**src/rtl/buttons_pkg.sv**
```systemverilog
// Shared constants for the elevator request register.
//   BLK_W      : width of the buttons_blocked mask
//   BLK_IN     : mask bit that blocks cabin presses
//   BLK_UP     : mask bit that blocks hall up-call presses
//   BLK_DOWN   : mask bit that blocks hall down-call presses
package buttons_pkg;

    localparam int unsigned BLK_W    = 5;
    localparam int unsigned BLK_IN   = 0;
    localparam int unsigned BLK_UP   = 1;
    localparam int unsigned BLK_DOWN = 2;

endpackage : buttons_pkg

```
**src/rtl/buttons_request_latch.sv**
```systemverilog
// One vector of pending requests: rising-edge press detection, block gate,
// level-sensitive clear (clear beats press) and a static mask of levels on
// which a request can never exist.
//   clk     : system clock
//   reset   : synchronous active-low reset
//   blocked : when high, presses are discarded (clears still act)
//   btn     : raw buttons, high while pressed
//   clr     : per-level clear, level-sensitive
//   active  : pending requests (registered)
module buttons_request_latch #(
    parameter int unsigned          WIDTH      = 8,
    parameter logic [WIDTH-1:0]     VALID_MASK = '1
) (
    input  logic             clk,
    input  logic             reset,
    input  logic             blocked,
    input  logic [WIDTH-1:0] btn,
    input  logic [WIDTH-1:0] clr,
    output logic [WIDTH-1:0] active
);

    logic [WIDTH-1:0] prev;
    logic [WIDTH-1:0] press_c;
    logic [WIDTH-1:0] active_next;

    // Press = rising edge; an edge seen while blocked is simply lost.
    always_comb begin
        press_c     = '0;
        active_next = active;
        if (!blocked) begin
            press_c = btn & ~prev;
        end
        active_next = (active | press_c) & ~clr & VALID_MASK;
    end

    // prev also loads during reset so a button held through reset is not
    // seen as a fresh press afterwards.
    always_ff @(posedge clk) begin
        prev <= btn;
        if (!reset) begin
            active <= '0;
        end else begin
            active <= active_next;
        end
    end

endmodule : buttons_request_latch

```
**src/rtl/buttons.sv**
```systemverilog
// Elevator request register: latches cabin, hall-up and hall-down presses
// until the scheduler clears them, and reports a per-level summary.
//   clk                        : system clock
//   reset                      : synchronous active-low reset
//   buttons_blocked            : [0] cabin, [1] up, [2] down block; [4:3] unused
//   btn_in / btn_up_out / btn_down_out           : raw buttons
//   inactivate_in/out_up/out_down_levels         : per-level clears
//   active_in/out_up/out_down_levels             : pending requests (registered)
//   enable                     : per-level OR of the pending vectors
module buttons
    import buttons_pkg::*;
#(
    parameter int unsigned BUTTONS_WIDTH = 8
) (
    input  logic                     clk,
    input  logic                     reset,
    input  logic [BLK_W-1:0]         buttons_blocked,
    input  logic [BUTTONS_WIDTH-1:0] btn_in,
    input  logic [BUTTONS_WIDTH-1:0] btn_up_out,
    input  logic [BUTTONS_WIDTH-1:0] btn_down_out,
    input  logic [BUTTONS_WIDTH-1:0] inactivate_in_levels,
    input  logic [BUTTONS_WIDTH-1:0] inactivate_out_up_levels,
    input  logic [BUTTONS_WIDTH-1:0] inactivate_out_down_levels,
    output logic [BUTTONS_WIDTH-1:0] active_in_levels,
    output logic [BUTTONS_WIDTH-1:0] active_out_up_levels,
    output logic [BUTTONS_WIDTH-1:0] active_out_down_levels,
    output logic [BUTTONS_WIDTH-1:0] enable
);

    // No up call from the top level, no down call from the bottom level.
    localparam logic [BUTTONS_WIDTH-1:0] MASK_ALL  = '1;
    localparam logic [BUTTONS_WIDTH-1:0] MASK_UP   = MASK_ALL >> 1;
    localparam logic [BUTTONS_WIDTH-1:0] MASK_DOWN = MASK_ALL << 1;

    // Reserved mask bits carry no function.
    logic unused_blocked;
    assign unused_blocked = ^buttons_blocked[BLK_W-1:BLK_DOWN+1];

    buttons_request_latch #(
        .WIDTH      (BUTTONS_WIDTH),
        .VALID_MASK (MASK_ALL)
    ) u_cabin (
        .clk     (clk),
        .reset   (reset),
        .blocked (buttons_blocked[BLK_IN]),
        .btn     (btn_in),
        .clr     (inactivate_in_levels),
        .active  (active_in_levels)
    );

    buttons_request_latch #(
        .WIDTH      (BUTTONS_WIDTH),
        .VALID_MASK (MASK_UP)
    ) u_hall_up (
        .clk     (clk),
        .reset   (reset),
        .blocked (buttons_blocked[BLK_UP]),
        .btn     (btn_up_out),
        .clr     (inactivate_out_up_levels),
        .active  (active_out_up_levels)
    );

    buttons_request_latch #(
        .WIDTH      (BUTTONS_WIDTH),
        .VALID_MASK (MASK_DOWN)
    ) u_hall_down (
        .clk     (clk),
        .reset   (reset),
        .blocked (buttons_blocked[BLK_DOWN]),
        .btn     (btn_down_out),
        .clr     (inactivate_out_down_levels),
        .active  (active_out_down_levels)
    );

    // Summary is a pure function of the three registered vectors.
    assign enable = active_in_levels | active_out_up_levels | active_out_down_levels;

endmodule : buttons

```
**config.mk**
```make
export PLATFORM = ihp-sg13g2
export DESIGN_NAME = buttons
export DESIGN_NICKNAME = d
export VERILOG_FILES = /design/src/rtl/buttons_pkg.sv /design/src/rtl/buttons_request_latch.sv /design/src/rtl/buttons.sv
export SDC_FILE = /design/constraint.sdc
export NUM_CORES = 1
export LEC_CHECK = 0
export ABC_AREA = 1
export BUFFER_PORTS_ARGS = -buffer_cell sg13g2_buf_2
export CORE_ASPECT_RATIO = 1.5
export CORE_UTILIZATION = 49
export DETAILED_ROUTE_END_ITERATION = 12
export MAX_ROUTING_LAYER = Metal4
export PLACE_DENSITY = 0.82
export SLEW_MARGIN = 20
export SYNTH_ARGS = -nofsm -noshare
export SYNTH_HDL_FRONTEND = slang
export SYNTH_SLANG_ARGS = --single-unit
```
**constraint.sdc**
```tcl
create_clock -name clk -period 0.8 [get_ports clk]
set_clock_uncertainty 0.05 [all_clocks]
set_input_delay 0.16 -clock clk [delete_from_list [all_inputs] [get_ports clk]]
set_output_delay 0.16 -clock clk [all_outputs]
set_load 0.005 [all_outputs]
```
==> results of run 1 <==
## metrics by stage
step	utilization, %	worst slack, ns	area (um2)
floorplan	-	0.252	3790
global placement	66.2	0.0829	4430
detailed placement	66.2	0.0647	4430
CTS	76.7	-0.0347	5140
global route	77.6	-0.101	5200
finish	77.6	-0.0434	5200
## cell usage after synthesis
cell type	number	area, um2
nand3b_1	1	12.7
nand2_1	1	7.26
nor2_1	5	36.3
buf_16	2	90.7
nor2b_1	21	191
nand3_1	5	45.4
inv_8	1	18.1
buf_1	2	14.5
or2_1	1	9.07
tiehi	1	7.26
nor3_1	19	172
dfrbpq_1	44	2160
a21oi_1	3	27.2
tielo	1	7.26
nor2_2	20	218
nor2b_2	20	254
inv_1	38	207
## worst max path at each step
stage | end | slack, ns | cells past startpoint
6_report | enable[3] | -0.04 | 3
3_5_place_dp | u_hall_up.active[5] | 0.06 | 5
4_1_cts | enable[3] | -0.03 | 3
5_1_grt | enable[5] | -0.10 | 3
3_3_place_gp | u_hall_up.active[0] | 0.08 | 5
2_1_floorplan | u_cabin.active[7] | 0.25 | 4
## critical path, stage by stage, from the launching register on
cell and delay (ns):
dfrbpq_1 0.19, inv_2 0.04, nand3_1 0.08, buf_2 0.09
## power by group through the flow
stage	combinational [uW]	clock, uW	sequential (uW)
global route	447	1020	3040
CTS	396	932	3030
floorplan	175	0	3060
detailed placement	317	0	3070
global placement	308	0	3060
finish	407	910	3040
## sequential cells by signal (all words and copies together) (netlist names)
signal              count
u_hall_up.active        7
u_cabin.active          8
u_hall_up.prev          7
u_hall_down.active      7
u_cabin.prev            8
u_hall_down.prev        7
## cell type report
cell class                      instances  area (um2)  share of cell area, %
Sequential cell                        44        2180                   41.9
Timing Repair Buffer                  128        1300                   24.9
Multi-Input combinational cell         96         976                   18.8
Tie cell                               46         334                   6.42
Inverter                               39         261                   5.02
Clock buffer                            9         131                   2.51
Clock inverter                          4        21.8                  0.419
## repair_timing
item,in CTS,in global routing
hold buffers,22,0
setup endpoints to repair,8,22
hold endpoints to repair,22,0
setup buffers,22,5
gates resized for setup,20,15
pin swaps,6,5
## metal layers
layer / vias up / wire [um]
Metal3: 20 / 2540
Metal5: - / 0
Metal4: 0 / 91
Metal2: 653 / 5190
Metal1: 898 / -
## cell families (layout without fill, tap and decap cells)
family	Yosys count	count (layout)
flip-flops	44	44
buffers and inverters	43	180
other	2	46
AO/OA/AOI/OAI	3	3
AND/OR/NAND/NOR	93	93
==> out/metrics.yaml, run 1 <==
status:
  status: "finished, violations left"
  violations: "negative setup slack"
sta:
  hold_viol_final: 0
  drv_fanout: 0
  setup_viol: 7
  final_min_period_over_clock_period_pct: 105
  grt_setup_unrepaired: "true"
  fmaxAchievable_mhz: 1190
  maxSlewHeadroom_pct: 95.1
  hold_slack_ns: 0.0595
  tightest_slew_ns: 0.124
  drv_slew: 0
  fin_crit_ns: 0.843
  finalSetupTns_ns: -0.178
  setup_ws_ns: -0.0434
floorplanning:
  start_util_pct: 51.8
  rows: 26
  die_area_um2: 14300
  die_w_um: 104
  ios: 87
  core_area_um2: 6700
  die_y_um: 138
  nWellTaps: 0
drt:
  vias_per_cell: 4.29
  ant_nets: 0
  drtIter0Drc: 60
  detail_route.wl_per_cell_um: 21.4
  finalWirelength_um: 7820
  vias: 1571
  drc: 0
  dr.pass1.iters: 4
power_and_ir_drop:
  p_per_area_nw_per_um2: 838
  pwr-share-comb_pct: 9.3
  power_switching_uw: 669
  p_int_uw: 3690
  peakVddDrop_v: 0.0118
  p_total_uw: 4360
  pwr-share-clk_pct: 20.9
  swShare_pct: 15.4
  p_seq_share_pct: 69.8
  leakagePower_uw: 0.128
synthesis:
  yosysSeqAreaShare_pct: 62.1
  ys_types: 17
  synth_comb_area_leader: "simple AND/OR/NAND/NOR gates"
  postSynthCellCount: 185
  syn_area_per_cell_um2: 18.8
  synth-seq-cells: 44
  mappedNetlistArea_um2: 3470
  synth_xor_area_share_pct: 0
  ys_warn_count: 1
  synth-compound-area-share_pct: 0.784
  synth_simple_gate_area_share_pct: 27.2
  synthMuxAreaShare_pct: 0
clock_tree:
  htreeDepth: 3
  cts_tree: "done"
  cts.clk_slew.worst_paths_ns: 0.04
  clk_path_buf_depth: 2
  cts_num_sinks: 44
  root_buffer: "buf_4"
  clock_latency_ns: 0.23
  cts_made_buffers: 9
run:
  drv_cap: 0
global_routing:
  grt_max_degree: 9
  antenna_found_initial: 0
  overflow: 0
  use_metal3_pct: 9.34
  grt_pass1_wl_um: 11600
  metal4_usage_pct: 0
  grt_util_metal2_pct: 23.3
  grt_pass1_vias: 1708
  gr-usage-all-layers_pct: 10.7
  grt_busiest_layer: "Metal2"
setup_path:
  critPathLaunchType: "flop"
  critPathKind: "flop to output port"
  crit_path_end_kind: "output port"
  critPathMaxFanout: 2
  rr_worst_depth: 6
  rrSetupSlack_ns: 0.10
  cp.required_ns: 0.59
  r2r-end: "u_hall_down.active[2]"
  r2r-start: "u_hall_down.active[2]"
  worstSetupStartpoint: "u_hall_up.active[3]"
  worstPathArrival_ns: 0.63
hold_path:
  worstHoldPathCells: 3
  hold_class: "input pin to flop"
  hold-path-endpoint: "u_hall_down.active[2]"
  min_from: "inactivate_out_down_levels[2]"
final_layout:
  layout_common_cells: "buf_2 (79), tiehi (44), dfrbpq_1 (30), buf_1 (25), inv_1 (24)"
  n_fill_cell: 318
  instances_no_fill: 366
  area_growth_pct: 49.7
  nets: 419
  num_antenna_cells: 0
  final_common_cell: "buf_2"
  drive_above_1_share_pct: 44.8
place:
  dpl.hpwl_um: 5660
  dpl.cell_count: 305
  io_buffers: 78
  place_congestion: 0.634
Power figures use the tool's default switching activity.
==> inputs of run 2 (changes only) <==
Clock period 0.8 ns to 0.84 ns, I/O delays scaled along.
==> run 2 against run 1 <==
The flow still finishes with violations (negative setup slack). First-iteration DRC count increased by 8.3%. Clock power shrank 4.9%. Wire length is 4.7% lower. Via count is 1.4% lower. Register-to-register slack better by 0.13 ns. Global-route usage down 0.40 points. Worst hold slack better by 0.014 ns. Setup slack better by 0.042 ns. Power is 5.1% lower. Highest routed layer unchanged.
==> out/metrics.yaml, run 2 (synthesis gave the netlist of run 1 again) <==
hold_path:
  hold_class: "input pin to flop"
  min_from: "inactivate_out_down_levels[1]"
  worstHoldPathCells: 3
setup_path:
  cpMaxStageDelayCell: "dfrbpq_2"
  cp.depth: 3
  crit_buf_inv: 2
  critical-path-top-delay-family: "flip-flops"
  critPathKind: "flop to output port"
  slowest_delay_ns: 0.20
  critPathLaunchType: "flop"
  rr_worst_depth: 4
  crit_path_end_kind: "output port"
  crit_chain: "inv_2 -> nand3_1 -> buf_2"
  worstSetupStartpoint: "u_cabin.active[2]"
  worstPathArrival_ns: 0.62
  r2r-start: "u_cabin.active[2]"
  critPathMaxFanout: 2
  cp.required_ns: 0.62
power_and_ir_drop:
  power_switching_uw: 630
  pwr-share-comb_pct: 9.1
  p_int_uw: 3500
  leakagePower_uw: 0.139
  pwr-share-clk_pct: 20.9
  p_per_area_nw_per_um2: 817
  peakVddDrop_v: 0.00719
  swShare_pct: 15.2
  p_seq_share_pct: 70.0
global_routing:
  antenna_found_initial: 0
  use_metal3_pct: 8.99
  grt_util_metal2_pct: 22.5
  gr-usage-all-layers_pct: 10.3
  grt_pass1_vias: 1632
  metal4_usage_pct: 0
  grt_pass1_wl_um: 11300
  grt_max_degree: 9
  overflow: 0
  grt_busiest_layer: "Metal2"
drt:
  drc: 0
  detail_route.wl_per_cell_um: 21.3
  vias: 1549
  finalWirelength_um: 7460
  wl_metal2_um: 4750
  drtIter0Drc: 65
  ant_nets: 0
  wl_metal3_um: 2470
  dr.pass1.iters: 5
  vias_per_cell: 4.43
  metal4_length_um: 228
floorplanning:
  rows: 26
  die_y_um: 138
  core_area_um2: 6700
  nWellTaps: 0
  die_w_um: 104
  die_area_um2: 14300
  start_util_pct: 51.8
  ios: 87
status:
  status: "finished, violations left"
  violations: "negative setup slack"
place:
  placed_cell_area_um2: 4420
  pre_cts_ws_ns: 0.0969
  place_congestion: 0.634
  io_buffers: 78
  dpl.hpwl_um: 5530
clock_tree:
  clk_path_buf_depth: 2
  cts_num_sinks: 44
  clock_latency_ns: 0.22
  htreeDepth: 3
  cts.clk_slew.worst_paths_ns: 0.05
  root_buffer: "buf_4"
  cts_made_buffers: 9
  cts_tree: "done"
final_layout:
  drive_above_1_share_pct: 44.0
  n_fill_cell: 306
  multiInputGateArea_um2: 973
  area_growth_pct: 45.7
  design_area_um2: 5060
  nets: 403
  seqCellArea_um2: 2170
  layout_common_cells: "buf_2 (78), tiehi (44), dfrbpq_1 (34), inv_1 (28), dlygate4sd3_1 (22)"
  num_antenna_cells: 0
  final_common_cell: "buf_2"
  top_regs: "u_cabin.active (8), u_cabin.prev (8)"
sta:
  fmaxAchievable_mhz: 1190
  hold_slack_ns: 0.0732
  setup_ws_ns: -0.00135
  drv_fanout: 0
  hold_viol_final: 0
  grt_setup_unrepaired: "true"
  fin_crit_ns: 0.841
  maxSlewHeadroom_pct: 95.6
  setup_viol: 1
  tightest_slew_ns: 0.111
  final_min_period_over_clock_period_pct: 100
  drv_slew: 0
run:
  drv_cap: 0
run 2: cell count changes in the layout (fill, tap and decap cells not counted):
cell	before	now
dfrbpq_1	30	34
nand2_2	1	0
buf_2	79	78
buf_8	1	0
inv_4	1	2
buf_4	10	11
inv_2	17	12
nand2_1	0	1
dfrbpq_2	14	10
buf_1	25	10
inv_1	24	28
run 2: layout make-up:
type / instances / area share [%]
sequential: 44 / 43.0
clock buffer: 9 / 2.58
clock inverter: 4 / 0.430
inverter: 39 / 5.09
multi-input combinational: 96 / 19.2
tie: 46 / 6.60
timing repair buffer: 112 / 23.1
run 2: what timing repair did:
item | CTS | global route
endpoints found under the setup margin | 6 | 9
gates resized for setup | 11 | 15
hold buffers | 22 | 0
endpoints found under the hold margin | 22 | 0
setup buffers | 5 | 5
pin swaps | 4 | 5
run 2: power by group through the flow:
stage	sequential, uW	combinational, uW	clock [uW]
after floorplan	2920	167	0
after global placement	2920	290	0
after detailed placement	2920	300	0
after CTS	2890	367	881
after global routing	2890	413	968
final	2890	374	865
run 2: worst paths after layout:
check	end	slack [ns]
hold / removal	u_hall_down.active[1]	0.07
setup / recovery	enable[2]	-0.001
setup reg to reg	u_cabin.active[2]	0.23
hold reg to reg	u_hall_up.active[6]	0.26
run 2: tightest hold or removal path, stage by stage:
cell and delay [ns]:
buf_2 0.05, nor2_1 0.03, nor2b_1 0.06
run 2: metal layers:
metal   vias to the layer above  part of all wire (%)
Metal3                       41                    33
Metal4                        0                   3.1
Metal5                        -                     0
Metal1                      872                     -
Metal2                      636                    64
run 2: metrics by stage:
step	setup TNS [ns]	total power (uW)	util, %	instances
4_1_cts	-0.00723	4140	74.5	345
3_3_place_gp	0	3210	66.0	305
5_1_grt	-0.316	4280	75.5	350
6_report	-0.00135	4130	75.5	350
2_1_floorplan	0	3080	-	229
3_5_place_dp	0	3220	66.0	305
